$ cat src/rtl/mem_arbiter_pkg.sv
// Shared encodings and default timing parameters for the unified-memory arbiter.
package mem_arb_pkg;

  typedef enum logic {
    IDLE = 1'b0,
    BUSY = 1'b1
  } state_t;

  typedef enum logic {
    OWN_IF = 1'b0,
    OWN_D  = 1'b1
  } owner_t;

  localparam int DEF_LATENCY    = 4;
  localparam int DEF_STARVE_MAX = 2;

endpackage

$ cat src/rtl/mem_arbiter_if.sv
// Request/response and memory-side bundle between the CPU ports, the arbiter and the memory.
interface mem_arb_if #(
  parameter int AW = 16,
  parameter int DW = 16
);

  // Handshake: a requester holds req/addr/wdata until it sees gnt in the same cycle;
  // gnt fires only when the arbiter is idle, and valid pulses once per granted access.
  logic          if_req;
  logic [AW-1:0] if_addr;
  logic          if_gnt;
  logic          if_valid;
  logic [DW-1:0] if_rdata;

  logic          d_req;
  logic          d_wr;
  logic [AW-1:0] d_addr;
  logic [DW-1:0] d_wdata;
  logic          d_gnt;
  logic          d_valid;
  logic [DW-1:0] d_rdata;

  logic          mem_enable;
  logic          mem_wr;
  logic [AW-1:0] mem_addr;
  logic [DW-1:0] mem_wdata;
  logic [DW-1:0] mem_rdata;
  logic          busy;

  modport slave (
    input  if_req, if_addr, d_req, d_wr, d_addr, d_wdata, mem_rdata,
    output if_gnt, if_valid, if_rdata, d_gnt, d_valid, d_rdata,
    output mem_enable, mem_wr, mem_addr, mem_wdata, busy
  );

  modport master (
    output if_req, if_addr, d_req, d_wr, d_addr, d_wdata, mem_rdata,
    input  if_gnt, if_valid, if_rdata, d_gnt, d_valid, d_rdata,
    input  mem_enable, mem_wr, mem_addr, mem_wdata, busy
  );

endinterface

$ cat src/rtl/mem_arbiter_arb_prio.sv
// Data-over-fetch priority pick with a saturating counter that forces fetch
// after STARVE_MAX consecutive data grants taken while fetch was waiting.
module arb_prio
  import mem_arb_pkg::*;
#(
  parameter int STARVE_MAX = DEF_STARVE_MAX
) (
  input  logic clk,
  input  logic rst_n,
  input  logic idle,
  input  logic if_req,
  input  logic d_req,
  output logic if_gnt,
  output logic d_gnt
);

  localparam int SW = (STARVE_MAX < 1) ? 1 : $clog2(STARVE_MAX + 1);

  logic [SW-1:0] starve_cnt;
  logic [SW-1:0] starve_n;
  logic          starved;

  always_comb begin
    starved  = (starve_cnt == SW'(STARVE_MAX));
    if_gnt   = idle & if_req & (~d_req | starved);
    d_gnt    = idle & d_req & ~if_gnt;
    starve_n = starve_cnt;
    if (d_gnt && if_req) begin
      if (!starved) starve_n = starve_cnt + 1'b1;
    end else if (idle && (if_gnt || !if_req)) begin
      starve_n = '0;
    end
  end

  always_ff @(posedge clk or negedge rst_n) begin
    if (!rst_n) starve_cnt <= '0;
    else        starve_cnt <= starve_n;
  end

endmodule

$ cat src/rtl/mem_arbiter.sv
// Shares one multi-cycle single-port memory between instruction fetch and data
// accesses; each access holds the memory inputs for LATENCY cycles.
module mem_arbiter
  import mem_arb_pkg::*;
#(
  parameter int LATENCY    = DEF_LATENCY,
  parameter int STARVE_MAX = DEF_STARVE_MAX,
  parameter int AW         = 16,
  parameter int DW         = 16
) (
  input  logic   clk,
  input  logic   rst_n,
  mem_arb_if.slave bus,
  output state_t dbg_state
);

  localparam int CW = (LATENCY <= 1) ? 1 : $clog2(LATENCY);

  state_t        state, state_n;
  logic [CW-1:0] cnt, cnt_n;
  logic [AW-1:0] lat_addr;
  logic          lat_wr;
  logic [DW-1:0] lat_wdata;
  owner_t        lat_owner;
  logic          if_gnt, d_gnt;
  logic          grant, done;
  logic          in_busy;

  arb_prio #(.STARVE_MAX(STARVE_MAX)) u_prio (
    .clk    (clk),
    .rst_n  (rst_n),
    .idle   (state == IDLE),
    .if_req (bus.if_req),
    .d_req  (bus.d_req),
    .if_gnt (if_gnt),
    .d_gnt  (d_gnt)
  );

  always_comb begin
    state_n = state;
    cnt_n   = cnt;
    grant   = if_gnt | d_gnt;
    done    = 1'b0;
    case (state)
      IDLE: begin
        if (grant) begin
          state_n = BUSY;
          cnt_n   = CW'(LATENCY - 1);
        end
      end
      BUSY: begin
        if (cnt == '0) begin
          done    = 1'b1;
          state_n = IDLE;
        end else begin
          cnt_n = cnt - 1'b1;
        end
      end
    endcase
  end

  always_ff @(posedge clk or negedge rst_n) begin
    if (!rst_n) begin
      state <= IDLE;
      cnt   <= '0;
    end else begin
      state <= state_n;
      cnt   <= cnt_n;
    end
  end

  // Request inputs may change right after gnt, so the memory is fed from these latches.
  always_ff @(posedge clk or negedge rst_n) begin
    if (!rst_n) begin
      lat_addr  <= '0;
      lat_wr    <= 1'b0;
      lat_wdata <= '0;
      lat_owner <= OWN_IF;
    end else if (grant) begin
      lat_addr  <= d_gnt ? bus.d_addr : bus.if_addr;
      lat_wr    <= d_gnt & bus.d_wr;
      lat_wdata <= d_gnt ? bus.d_wdata : '0;
      lat_owner <= d_gnt ? OWN_D : OWN_IF;
    end
  end

  always_ff @(posedge clk or negedge rst_n) begin
    if (!rst_n) begin
      bus.if_valid <= 1'b0;
      bus.d_valid  <= 1'b0;
      bus.if_rdata <= '0;
      bus.d_rdata  <= '0;
    end else begin
      bus.if_valid <= done & (lat_owner == OWN_IF);
      bus.d_valid  <= done & (lat_owner == OWN_D);
      if (done && lat_owner == OWN_IF) bus.if_rdata <= bus.mem_rdata;
      // A write completion only acks; d_rdata keeps the last read value.
      if (done && lat_owner == OWN_D && !lat_wr) bus.d_rdata <= bus.mem_rdata;
    end
  end

  assign in_busy        = (state == BUSY);
  assign bus.if_gnt     = if_gnt;
  assign bus.d_gnt      = d_gnt;
  assign bus.busy       = in_busy;
  assign bus.mem_enable = in_busy;
  assign bus.mem_wr     = in_busy & lat_wr;
  assign bus.mem_addr   = in_busy ? lat_addr : '0;
  assign bus.mem_wdata  = in_busy ? lat_wdata : '0;
  assign dbg_state      = state;

endmodule

$ cat src/flat_wrapper.sv
// flat-port wrapper written by rule: the top's interface ports become plain ports
module mem_arbiter_flat import mem_arb_pkg::*;
#(
  parameter int LATENCY    = DEF_LATENCY,
  parameter int STARVE_MAX = DEF_STARVE_MAX,
  parameter int AW         = 16,
  parameter int DW         = 16
)
  (clk, rst_n, dbg_state, bus_if_req, bus_if_addr, bus_d_req, bus_d_wr, bus_d_addr, bus_d_wdata, bus_mem_rdata, bus_if_gnt, bus_if_valid, bus_if_rdata, bus_d_gnt, bus_d_valid, bus_d_rdata, bus_mem_enable, bus_mem_wr, bus_mem_addr, bus_mem_wdata, bus_busy);
  mem_arb_if #(.AW(AW), .DW(DW)) bus_i ();
  input  logic clk;
  input  logic rst_n;
  output state_t dbg_state;
  input wire logic [$bits(bus_i.if_req)-1:0] bus_if_req;
  input wire logic [$bits(bus_i.if_addr)-1:0] bus_if_addr;
  input wire logic [$bits(bus_i.d_req)-1:0] bus_d_req;
  input wire logic [$bits(bus_i.d_wr)-1:0] bus_d_wr;
  input wire logic [$bits(bus_i.d_addr)-1:0] bus_d_addr;
  input wire logic [$bits(bus_i.d_wdata)-1:0] bus_d_wdata;
  input wire logic [$bits(bus_i.mem_rdata)-1:0] bus_mem_rdata;
  output wire logic [$bits(bus_i.if_gnt)-1:0] bus_if_gnt;
  output wire logic [$bits(bus_i.if_valid)-1:0] bus_if_valid;
  output wire logic [$bits(bus_i.if_rdata)-1:0] bus_if_rdata;
  output wire logic [$bits(bus_i.d_gnt)-1:0] bus_d_gnt;
  output wire logic [$bits(bus_i.d_valid)-1:0] bus_d_valid;
  output wire logic [$bits(bus_i.d_rdata)-1:0] bus_d_rdata;
  output wire logic [$bits(bus_i.mem_enable)-1:0] bus_mem_enable;
  output wire logic [$bits(bus_i.mem_wr)-1:0] bus_mem_wr;
  output wire logic [$bits(bus_i.mem_addr)-1:0] bus_mem_addr;
  output wire logic [$bits(bus_i.mem_wdata)-1:0] bus_mem_wdata;
  output wire logic [$bits(bus_i.busy)-1:0] bus_busy;
  assign bus_i.if_req = bus_if_req;
  assign bus_i.if_addr = bus_if_addr;
  assign bus_i.d_req = bus_d_req;
  assign bus_i.d_wr = bus_d_wr;
  assign bus_i.d_addr = bus_d_addr;
  assign bus_i.d_wdata = bus_d_wdata;
  assign bus_i.mem_rdata = bus_mem_rdata;
  assign bus_if_gnt = bus_i.if_gnt;
  assign bus_if_valid = bus_i.if_valid;
  assign bus_if_rdata = bus_i.if_rdata;
  assign bus_d_gnt = bus_i.d_gnt;
  assign bus_d_valid = bus_i.d_valid;
  assign bus_d_rdata = bus_i.d_rdata;
  assign bus_mem_enable = bus_i.mem_enable;
  assign bus_mem_wr = bus_i.mem_wr;
  assign bus_mem_addr = bus_i.mem_addr;
  assign bus_mem_wdata = bus_i.mem_wdata;
  assign bus_busy = bus_i.busy;
  mem_arbiter #(.LATENCY(LATENCY), .STARVE_MAX(STARVE_MAX), .AW(AW), .DW(DW)) u_core (.clk(clk), .rst_n(rst_n), .bus(bus_i), .dbg_state(dbg_state));
endmodule
$ cat config.mk
export PLATFORM = ihp-sg13g2
export DESIGN_NAME = mem_arbiter_flat
export DESIGN_NICKNAME = d
export VERILOG_FILES = /design/src/rtl/mem_arbiter_pkg.sv /design/src/rtl/mem_arbiter_if.sv /design/src/rtl/mem_arbiter_arb_prio.sv /design/src/rtl/mem_arbiter.sv /design/src/flat_wrapper.sv
export SDC_FILE = /design/constraint.sdc
export NUM_CORES = 1
export LEC_CHECK = 0
export BUFFER_PORTS_ARGS = -buffer_cell sg13g2_buf_2
export CAP_MARGIN = 20
export CORE_MARGIN = 25
export CORE_UTILIZATION = 45
export DETAILED_ROUTE_END_ITERATION = 16
export PLACE_DENSITY_LB_ADDON = 0.15
export SYNTH_ARGS = -nofsm -noshare
export SYNTH_HDL_FRONTEND = slang
export SYNTH_HIERARCHICAL = 1
export SYNTH_SLANG_ARGS = --single-unit
$ cat constraint.sdc
create_clock -name clk -period 1.1 [get_ports clk]
set_clock_uncertainty 0.05 [all_clocks]
set_input_delay 0.33 -clock clk [delete_from_list [all_inputs] [get_ports clk]]
set_output_delay 0.33 -clock clk [all_outputs]
set_load 0.03 [all_outputs]
# Yosys cells after proc, flatten, opt, wreduce, memory -nomap -nowiden
# Cells that the tools add are included.
dict set report op_classes {
  add_sub_neg 2
  mul 0
  div_mod_pow 0
  order_cmp 0
  n_eq_ne 4
  shift 0
  n_mux 16
  n_bitwise 14
  reduce_logical 12
}
# operator count
set ops {}
lappend ops {{$mux 16} 4}
lappend ops {{$mux 2} 5}
lappend ops {{$and 1x1->1} 8}
lappend ops {{$logic_and 1x1->1} 5}
lappend ops {{$mux 1} 5}
lappend ops {{$ne 2x2->1 const B} 2}
lappend ops {{$not 1->1} 4}
lappend ops {{$pmux 2 s2} 1}
lappend ops {{$reduce_and 2->1} 2}
lappend ops {{$add 2x1->2 const B} 1}
lappend ops {{$eq 2x2->1 const B} 1}
lappend ops {{$logic_not 1->1} 2}
lappend ops {{$logic_not 2->1} 1}
lappend ops {{$ne 2x1->1 const B} 1}
lappend ops {{$or 1x1->1} 2}
lappend ops {{$pmux 1 s2} 1}
lappend ops {{$reduce_bool 2->1} 1}
lappend ops {{$sub 2x1->2 const B} 1}
lappend ops {{$logic_or 1x1->1} 1}
dict set report totals {
  register_bits 73
  latch_bits 0
  ram_bits 0
  rom_bits 0
  inputBits 69
  output_inout_bits 72
  word_cells 59
  mem_count 0
}

# Depth between registers and ports, before layout
# Gate-level depths: netlist (run 1).
dict set report logic_depth {
  word_depth 8
  depth_mapped 8
  depth_no_buf 6
}

# Cells and area by module
# The synthesis (run 1) kept the hierarchy.
# module instances cells_per_inst area_each_um2
set by_module_without_submodules {}
lappend by_module_without_submodules {mem_arbiter 1 287 5635.3}
lappend by_module_without_submodules {arb_prio 1 13 205.0}

# Worst setup path before layout (run 1)
# No wires, ideal clock.
dict set report synth_timing {
  path_type {register to register}
  from {register u_core.state (netlist: u_core/bus.busy)}
  to {register u_core.lat_addr[10]}
  t_arrival_ps 1279
  t_required_ps 924
  setup_slack_ps -356
  stages_incl_launch_ff 8
  path_buffers 4
  path_cell_list {dfrbpq_1 -> buf_1 -> inv_1 -> and3_1 -> buf_1 -> buf_1 -> buf_1 -> o21ai_1}
}
dict set report synth_between {
  elab_chain_len 6
  elab_cells_between_ends 8
  cone_classes {mux: 1; bitwise: 7}
}
# item line_no
set synth_lines {}
lappend synth_lines {{from (decl)} mem_arbiter.sv:19} ;# state_t state, state_n;
lappend synth_lines {{from (signal assigned)} mem_arbiter.sv:67} ;# state <= state_n;
lappend synth_lines {{$not 1->1 *} mem_arbiter.sv:32} ;# .idle (state == IDLE),
lappend synth_lines {{$and 1x1->1 (2 in series)} mem_arbiter_arb_prio.sv:25} ;# if_gnt = idle & if_req & (~d_req | starved);
lappend synth_lines {{$not 1->1} mem_arbiter_arb_prio.sv:26} ;# d_gnt = idle & d_req & ~if_gnt;
lappend synth_lines {{$and 1x1->1 *} mem_arbiter_arb_prio.sv:26}
lappend synth_lines {{net bus_d_gnt} flat_wrapper.sv:24} ;# output wire logic [$bits(bus_i.d_gnt)-1:0] bus_d_gnt;
lappend synth_lines {{$mux 16 or $or 1x1->1 (tied branches)} {mem_arbiter.sv:80, mem_arbiter.sv:42}}
lappend synth_lines {{to (signal assigned)} mem_arbiter.sv:80} ;# lat_addr <= d_gnt ? bus.d_addr : bus.if_addr;
lappend synth_lines {{to (decl)} mem_arbiter.sv:21} ;# logic [AW-1:0] lat_addr;
# The timed path passes the listed nets; every way through them passes the cells marked *.
# A chain may end at the register's enable or synchronous reset.

# Worst setup path in the final report (run 1)
dict set report layout_timing {
  from {register u_core.state (netlist: u_core/bus.busy)}
  to {output bus_mem_wdata[9]}
}
dict set report layout_between {
  elab_chain_len 1
}
# item line_no
set layout_lines {}
lappend layout_lines {{$mux 16} mem_arbiter.sv:109} ;# assign bus.mem_wdata = in_busy ? lat_wdata : '0;
lappend layout_lines {{to (decl)} flat_wrapper.sv:30} ;# output wire logic [$bits(bus_i.mem_wdata)-1:0] bus_mem_wdata;
# No other way between the ends.

==> results of run 1 <==
## Yosys cell counts
| cell | count | area share |
|---|---|---|
| nor2b_1 | 16 | 0.025 |
| nand2b_1 | 3 | 0.0047 |
| a21oi_1 | 17 | 0.026 |
| o21ai_1 | 34 | 0.053 |
| nand3b_1 | 1 | 0.0022 |
| dfrbpq_1 | 73 | 0.61 |
| nand2_1 | 45 | 0.056 |
| buf_1 | 18 | 0.022 |
| nor3_1 | 1 | 0.0016 |
| inv_1 | 9 | 0.0084 |
| nand3_1 | 1 | 0.0016 |
| nor4_2 | 1 | 0.0037 |
| nand4_1 | 1 | 0.0019 |
| and3_1 | 2 | 0.0043 |
| and2_1 | 33 | 0.051 |
| buf_2 | 2 | 0.0031 |
| inv_4 | 1 | 0.0019 |
| mux2_1 | 26 | 0.081 |
| nand2b_2 | 1 | 0.0025 |
| mux2_2 | 6 | 0.021 |
| nor2_1 | 3 | 0.0037 |
| a22oi_1 | 5 | 0.0093 |
| buf_8 | 1 | 0.0040 |
## power breakdown
| group | switching [mW] | internal, mW |
|---|---|---|
| sequential | 0.433 | 5.37 |
| clock | 0.711 | 1.11 |
| combinational | 2.67 | 2.95 |
## worst max-delay path, stage by stage (launching register included)
cell and delay [ps]:
dfrbpq_2 230, buf_8 100, buf_8 70, and2_2 110
buf_8 80
## timing repair
item / in CTS / in global routing
hold endpoints to repair: 0 / 0
setup buffers: 6 / 4
pin swaps: 2 / 3
gates resized for setup: 74 / 32
setup endpoints to repair: 38 / 102
hold buffers: 0 / 0
## metal layers
layer   global-route usage  up-vias
Metal2               0.170     1252
Metal3               0.128       30
Metal1                   -     1471
Metal4                   0        0
Metal5                   0        -
## kinds of logic after synthesis
logic type	share of synthesized area
flops	0.612
simple gates	0.158
buf+inv	0.0398
compound gates	0.0885
mux	0.101
## state kept, by name (all words and copies together) (netlist names)
register,flops
u_core/bus.busy,1
u_core/cnt,2
u_core/bus.if_valid,1
u_core/bus.if_rdata,16
u_core/bus.d_valid,1
u_core/lat_wr,1
u_core/lat_owner,1
u_core/lat_addr,16
u_core/u_prio/starve_cnt,2
u_core/bus.d_rdata,16
u_core/lat_wdata,16
## area by class of cell
type / instances / area, µm²
Clock buffer: 17 / 392
Fill cell: 553 / 3580
Inverter: 10 / 78.0
Sequential cell: 73 / 3580
Clock inverter: 7 / 38.1
Multi-Input combinational cell: 196 / 2070
Timing Repair Buffer: 205 / 2690
## how the worst max path moves through the flow
stage / depth (start not counted) / endpoint / slack, ps
after floorplan: 4 / u_core/bus.d_rdata[10] / -40
after global placement: 7 / u_core/lat_wdata[6] / -70
after detailed placement: 7 / u_core/lat_wdata[12] / -110
after CTS: 4 / bus_d_gnt / -220
after global routing: 4 / bus_d_gnt / -260
final: 4 / bus_mem_wdata[9] / -200
## through the flow
stage	worst slack, ps	power [mW]	instance area (µm²)	util
4_1_cts	-217	13.2	8690	0.700
3_5_place_dp	-113	10.5	7680	0.619
5_1_grt	-261	13.9	8840	0.712
3_3_place_gp	-67.9	10.4	7680	0.619
2_1_floorplan	-37.9	8.65	5960	-
6_report	-196	13.3	8840	0.712
==> flow_metrics.env, run 1 <==
export IMPL_outcome="finished with violations"
export IMPL_violations="fanout limit, setup timing"
export IMPL_final_common_cell="buf_2"
export IMPL_drt_total_wl_um=14600
export IMPL_grt_use_total=0.0735
export IMPL_r2r_slack_ps=-50
export IMPL_p_leak_nw=316
export IMPL_clk_pin_slew_ps=30
export IMPL_hold_depth=3
export IMPL_dp_hpwl_um=11600
export IMPL_place_congestion=0.579
export IMPL_cap_violations=0
export IMPL_fmax_mhz=772
export IMPL_root_buffer="buf_4"
export IMPL_drv_fanout=1
export IMPL_hold_class="input port to flop"
export IMPL_setup_tns_final_ps=-7290
export IMPL_timing_hold_ws_ps=117
export IMPL_setup_ws_ps=-196
export IMPL_synthToLayoutAreaGrowth_pct=51.4
export IMPL_drt_initial_drc_count=137
export IMPL_arrival_ps=920
export IMPL_cp_data_required_time_ps=720
export IMPL_rows=29
export IMPL_die_area_um2=26900
export IMPL_tap_cells=0
export IMPL_cp_end_kind="primary output"
export IMPL_hold_viol=0
export IMPL_synthCells=300
export IMPL_start_util=0.470
export IMPL_syn_nets=369
export IMPL_grt_pass1_wl_um=21400
export IMPL_die_w_um=164
export IMPL_maxSlewHeadroom=0.914
export IMPL_grt_ovfl_total=0
export IMPL_seq_area_frac_synth=0.612
export IMPL_timing_worst_slew_pin_value_ps=216
export IMPL_cp_max_fo=7
export IMPL_clock_latency_ps=320
export IMPL_placedCellCount=474
export IMPL_finalMaxSlewViolations=0
export IMPL_drt_metal2_wl_um=7390
export IMPL_drive_gt1_frac=0.455
export IMPL_hold_path_endpoint="u_core/lat_wdata[7]"
export IMPL_cp_start_kind="flop"
export IMPL_r2r_end="u_core/bus.d_rdata[12]"
export IMPL_numCtsBuffers=17
export IMPL_vdd_drop_max_v=0.0171
export IMPL_grt_setup_unrepaired="true"
export IMPL_port_buffers=140
export IMPL_layout_common_cells="buf_2, dfrbpq_1, buf_8"
export IMPL_cts_buffer_depth=2
export IMPL_fin_crit_sh=1.18
export IMPL_synth_cell_type_count=23
export IMPL_route_detailed_drc=0
export IMPL_vias=2753
export IMPL_ys_seq_elements=73
export IMPL_ant_nets=0
export IMPL_antenna_found_initial=0
export IMPL_syn_area_um2=5840
export IMPL_wl_per_cell_um=28.8
export IMPL_wl_metal4_um=133
export IMPL_diodes=0
export IMPL_num_io_pins=141
export IMPL_r2r_cells=6
export IMPL_grt_pass1_vias=3018
export IMPL_layoutNonFillerInstCount=508
export IMPL_core_area_um2=12400
export IMPL_die_height_um=164
export IMPL_top_layer="Metal4"
export IMPL_ys_warn_count=5
export IMPL_path_class="flop to primary output"
export IMPL_crit_reg2reg_launch="u_core/bus.busy"
export IMPL_tritoncts="done"
export IMPL_cts_sinks=73
export IMPL_htree_num_levels=4
export IMPL_setup_violations=77
export IMPL_layout_min_cycle_time_ps=1300
export IMPL_cp_startpoint="u_core/bus.busy"
export IMPL_syn_area_per_cell_um2=19.5
export IMPL_hp_start="bus_d_wdata[7]"
export IMPL_wl_metal3_um=7090
export IMPL_p_per_area_nw_per_um2=1500
export IMPL_grt_max_degree=17
export IMPL_first_pass_iters=4
export IMPL_fin_nets=572
export IMPL_via_per_inst=5.42
No activity file was read; power rests on OpenSTA's default activity.
==> run 2, diff against run 1 <==
==> constraint.sdc (replaced) <==
create_clock -name clk -period 1.1 [get_ports clk]
set_clock_uncertainty 0.05 [all_clocks]
set_input_delay 0.33 -clock clk [delete_from_list [all_inputs] [get_ports clk]]
set_output_delay 0.33 -clock clk [all_outputs]
set_load 0.1 [all_outputs]
==> run 2 against run 1 <==
The flow still finishes with violations (fanout limit, setup timing). Global-route usage is 0.89 points higher. Utilization is 16 points higher. Hold slack worse by 3.1 ps. Setup slack worse by 67 ps. Fmax is 4.9% lower. Combinational power is 110% higher. Non-clock buffer count is 10 higher. Total power is 47% higher. Critical path type unchanged. Highest routed layer unchanged.
==> flow_metrics.env, run 2 (synthesized netlist as in run 1, its figures left out) <==
export IMPL_outcome="finished with violations"
export IMPL_violations="fanout limit, setup timing"
export IMPL_setup_violations=96
export IMPL_fillCellCount=316
export IMPL_dp_slack_ps=-117
export IMPL_die_area_um2=26900
export IMPL_cts_buffer_depth=2
export IMPL_rows=29
export IMPL_grt_setup_unrepaired="true"
export IMPL_place_area_um2=9290
export IMPL_grt_use_total=0.0824
export IMPL_grt_ovfl_total=0
export IMPL_place_congestion=0.563
export IMPL_clk_pin_slew_ps=30
export IMPL_cts_sinks=73
export IMPL_dp_hpwl_um=12400
export IMPL_grt_max_degree=17
export IMPL_path_class="flop to primary output"
export IMPL_die_w_um=164
export IMPL_clock_latency_ps=330
export IMPL_drt_total_wl_um=17100
export IMPL_slowest_delay_ps=200
export IMPL_cp_start_kind="flop"
export IMPL_core_area_um2=12400
export IMPL_route_detailed_drc=0
export IMPL_grt_pass1_wl_um=23600
export IMPL_first_pass_iters=4
export IMPL_wl_per_cell_um=33.0
export IMPL_num_io_pins=141
export IMPL_root_buffer="buf_4"
export IMPL_vias=2899
export IMPL_finalMaxSlewViolations=0
export IMPL_antenna_found_initial=0
export IMPL_fin_util=0.873
export IMPL_layout_common_cells="buf_8, buf_2, dfrbpq_1"
export IMPL_port_buffers=140
export IMPL_timing_worst_slew_pin_value_ps=189
export IMPL_drt_initial_drc_count=118
export IMPL_cp_end_kind="primary output"
export IMPL_final_common_cell="buf_8"
export IMPL_setup_tns_final_ps=-12200
export IMPL_cp_data_required_time_ps=720
export IMPL_layoutNonFillerInstCount=518
export IMPL_cts_hold_buf=0
export IMPL_cap_violations=0
export IMPL_r2r_cells=7
export IMPL_die_height_um=164
export IMPL_crit_chain="inv_4 -> o21ai_1 -> and3_2 -> buf_8 -> buf_16"
export IMPL_start_util=0.470
export IMPL_layout_min_cycle_time_ps=1360
export IMPL_timing_hold_ws_ps=114
export IMPL_via_per_inst=5.60
export IMPL_slowest_stage="dfrbpq_2"
export IMPL_p_per_area_nw_per_um2=1800
export IMPL_fmax_mhz=734
export IMPL_grt_pass1_vias=3074
export IMPL_htree_num_levels=4
export IMPL_setup_ws_ps=-263
export IMPL_synthToLayoutAreaGrowth_pct=85.7
export IMPL_maxSlewHeadroom=0.925
export IMPL_drive_gt1_frac=0.558
export IMPL_vdd_drop_max_v=0.0381
export IMPL_cp_max_fo=2
export IMPL_fin_crit_sh=1.24
export IMPL_hold_depth=3
export IMPL_tritoncts="done"
export IMPL_power_mw=19.5
export IMPL_ant_nets=0
export IMPL_arrival_ps=980
export IMPL_placedCellCount=477
export IMPL_diodes=0
export IMPL_tap_cells=0
export IMPL_numCtsBuffers=17
export IMPL_hold_class="input port to flop"
export IMPL_drv_fanout=1
export IMPL_p_leak_nw=273
export IMPL_hold_viol=0
export IMPL_fin_nets=582
export IMPL_fin_area_um2=10800
run 2: cell count changes in the layout (fill, tap and decap cells not counted), sizes merged:
cell	change
buf	+10
run 2: layer usage:
layer,part of all wire,up-vias,routed length [µm],GRT usage
Metal5,0,-,0,0
Metal3,0.43,47,7290,0.127
Metal4,0.017,0,292,0.00187
Metal1,-,1500,-,-
Metal2,0.56,1352,9510,0.211
run 2: timing repair:
action / 4_1_cts / 5_1_grt
setup endpoints to repair: 74 / 130
pin swaps: 4 / 6
resized for setup: 59 / 78
setup buffers: 4 / 14
run 2: cell type report:
type                    count  area [µm²]  area share
repair buffers            215        4520       0.416
flip-flops and latches     73        3590       0.331
multi-input cells         196        2210       0.204
clock buffers              17         392      0.0361
inverters                  10         102     0.00937
clock inverters             7        38.1     0.00351
run 2: worst max-delay path: cells and delay by family (launching register included):
family,cells,cell delay (ps)
flops,1,200
compound gates,1,90
simple gates,1,170
buf+inv,3,190
run 2: final timing paths:
path	from	endpoint	slack, ps
worst max-delay path	u_core/u_prio/starve_cnt[1]	bus_if_gnt	-260
worst min-delay path	bus_d_addr[4]	u_core/lat_addr[4]	110
worst max register to register	u_core/bus.busy	u_core/bus.d_rdata[2]	-160
worst min register to register	u_core/lat_wdata[3]	u_core/lat_wdata[3]	240
max in group asynchronous	rst_n	u_core/lat_owner	520
min in group asynchronous	rst_n	u_core/lat_addr[6]	220
run 2: power by group:
group	internal (mW)	total (mW)	switching [mW]
registers	5.39	6.01	0.614
clock network	1.11	1.88	0.761
logic	5.55	11.6	6.07
==> run 3, diff against run 2 <==
==> constraint.sdc (replaced) <==
create_clock -name clk -period 1.6 [get_ports clk]
set_clock_uncertainty 0.05 [all_clocks]
set_input_delay 0.48 -clock clk [delete_from_list [all_inputs] [get_ports clk]]
set_output_delay 0.48 -clock clk [all_outputs]
set_load 0.1 [all_outputs]
==> run 3 against run 2 <==
The flow finishes with violations (fanout limit). Non-clock buffer count decreased by 28. Critical path depth decreased by 2. Clock power decreased by 33%. Clock-buffer cell count unchanged. Setup slack improved by 340 ps. Largest power group unchanged. Total power decreased by 46%. Wire length decreased by 19%. Utilization decreased by 22 points. Hold slack improved by 130 ps. Sequential power decreased by 34%. Critical path type unchanged. Die area unchanged. First-iteration DRC count increased by 37%.
==> flow_metrics.env, run 3 (synthesized netlist as in run 1, its figures left out) <==
export IMPL_grt_pass1_wl_um=20400
export IMPL_finalMaxSlewViolations=0
export IMPL_p_leak_nw=335
export IMPL_synthToLayoutAreaGrowth_pct=38.8
export IMPL_tap_cells=0
export IMPL_fin_util=0.653
export IMPL_fin_area_um2=8110
export IMPL_die_height_um=164
export IMPL_arrival_ps=990
export IMPL_cp_start_kind="flop"
export IMPL_violations="fanout limit"
export IMPL_grt_use_total=0.0715
export IMPL_r2r_slack_ps=240
export IMPL_p_per_area_nw_per_um2=1300
export IMPL_grt_setup_unrepaired="true"
export IMPL_fin_nets=554
export IMPL_outcome="finished with violations"
export IMPL_layout_common_cells="buf_2, dfrbpq_1, nand2_1"
export IMPL_slowest_delay_ps=240
export IMPL_hold_viol=0
export IMPL_drt_metal2_wl_um=6970
export IMPL_rows=29
export IMPL_setup_violations=0
export IMPL_route_detailed_drc=0
export IMPL_htree_num_levels=4
export IMPL_layout_min_cycle_time_ps=1520
export IMPL_vdd_drop_max_v=0.0119
export IMPL_timing_critical_path_buf_inv=2
export IMPL_cp_data_required_time_ps=1070
export IMPL_core_area_um2=12400
export IMPL_cap_violations=0
export IMPL_crit_chain="buf_2 -> and2_2 -> buf_4"
export IMPL_drt_total_wl_um=13900
export IMPL_cts_sinks=73
export IMPL_place_area_um2=7380
export IMPL_antenna_found_initial=0
export IMPL_crit_family="buffers and inverters"
export IMPL_drive_gt1_frac=0.394
export IMPL_maxSlewHeadroom=0.844
export IMPL_vias=2626
export IMPL_wl_metal4_um=154
export IMPL_cp_max_fo=8
export IMPL_drt_initial_drc_count=162
export IMPL_multi_input_area_um2=2050
export IMPL_port_buffers=140
export IMPL_timing_worst_slew_pin_value_ps=392
export IMPL_grt_ovfl_total=0
export IMPL_ant_nets=0
export IMPL_cp_end_kind="primary output"
export IMPL_timing_hold_ws_ps=248
export IMPL_wl_per_cell_um=28.3
export IMPL_fin_crit_sh=0.952
export IMPL_die_w_um=164
export IMPL_grt_pass1_vias=2861
export IMPL_hold_class="flop to flop"
export IMPL_num_io_pins=141
export IMPL_grt_max_degree=17
export IMPL_fillCellCount=615
export IMPL_via_per_inst=5.36
export IMPL_dp_hpwl_um=11200
export IMPL_clk_pin_slew_ps=30
export IMPL_fmax_mhz=657
export IMPL_seqCellArea_um2=3580
export IMPL_numCtsBuffers=17
export IMPL_diodes=0
export IMPL_die_area_um2=26900
export IMPL_wl_metal3_um=6750
export IMPL_path_class="flop to primary output"
export IMPL_clock_latency_ps=330
export IMPL_slowest_stage="dfrbpq_2"
export IMPL_first_pass_iters=4
export IMPL_tritoncts="done"
export IMPL_final_common_cell="buf_2"
export IMPL_drv_fanout=1
export IMPL_start_util=0.470
export IMPL_place_congestion=0.567
export IMPL_root_buffer="buf_4"
export IMPL_cts_buffer_depth=2
-- run 3: tightest hold or removal path: stages (launching register included) --
cell and delay (ps):
dfrbpq_1 180, nand2_1 40, o21ai_1 50
-- run 3: layer usage --
layer   GRT usage  part of all wire  up-vias
Metal1          -                 -     1430
Metal2      0.170              0.50     1171
Metal4          0             0.011        0
Metal5          0                 0        -
Metal3      0.121              0.49       25
-- run 3: repair_timing --
| item | in CTS | in global routing |
|---|---|---|
| setup buffers | 0 | 3 |
| gates resized for setup | 28 | 19 |
| pin swaps | 0 | 1 |
| setup endpoints to repair | 19 | 33 |
| hold buffers | 0 | 0 |
-- run 3: power breakdown --
| group | total, mW | switching (mW) | internal [mW] |
|---|---|---|---|
| Clock | 1.26 | 0.492 | 0.766 |
| Combinational | 5.30 | 3.72 | 1.58 |
| Sequential | 3.99 | 0.297 | 3.69 |
| Total | 10.5 | 4.51 | 6.03 |
-- run 3: layout make-up --
class,count,share of cell area
flip-flops and latches,73,0.441
inverters,10,0.00761
clock inverters,7,0.00470
clock buffers,17,0.0483
repair buffers,187,0.245
multi-input cells,196,0.253
-- run 3: through the flow --
step	std cells	total power [mW]	setup TNS, ps	setup slack (ps)
6_report	490	10.5	0	76.9
5_1_grt	490	11.0	-15.3	-8.65
4_1_cts	487	10.5	0	0.520
3_5_place_dp	463	9.04	0	119
3_3_place_gp	463	8.99	0	166
2_1_floorplan	300	7.90	0	3.88
-- run 3: path summary, 6_finish.rpt --
path / cells after the start / endpoint / start
setup / recovery: 3 / bus_mem_wdata[0] / u_core/bus.busy
hold / removal: 2 / u_core/lat_wdata[1] / u_core/lat_wdata[1]
setup reg to reg: 5 / u_core/bus.if_rdata[12] / u_core/bus.busy
hold reg to reg: 2 / u_core/lat_wdata[1] / u_core/lat_wdata[1]
max in group asynchronous: 3 / u_core/bus.d_rdata[8] / rst_n
min in group asynchronous: 2 / u_core/lat_addr[7] / rst_n
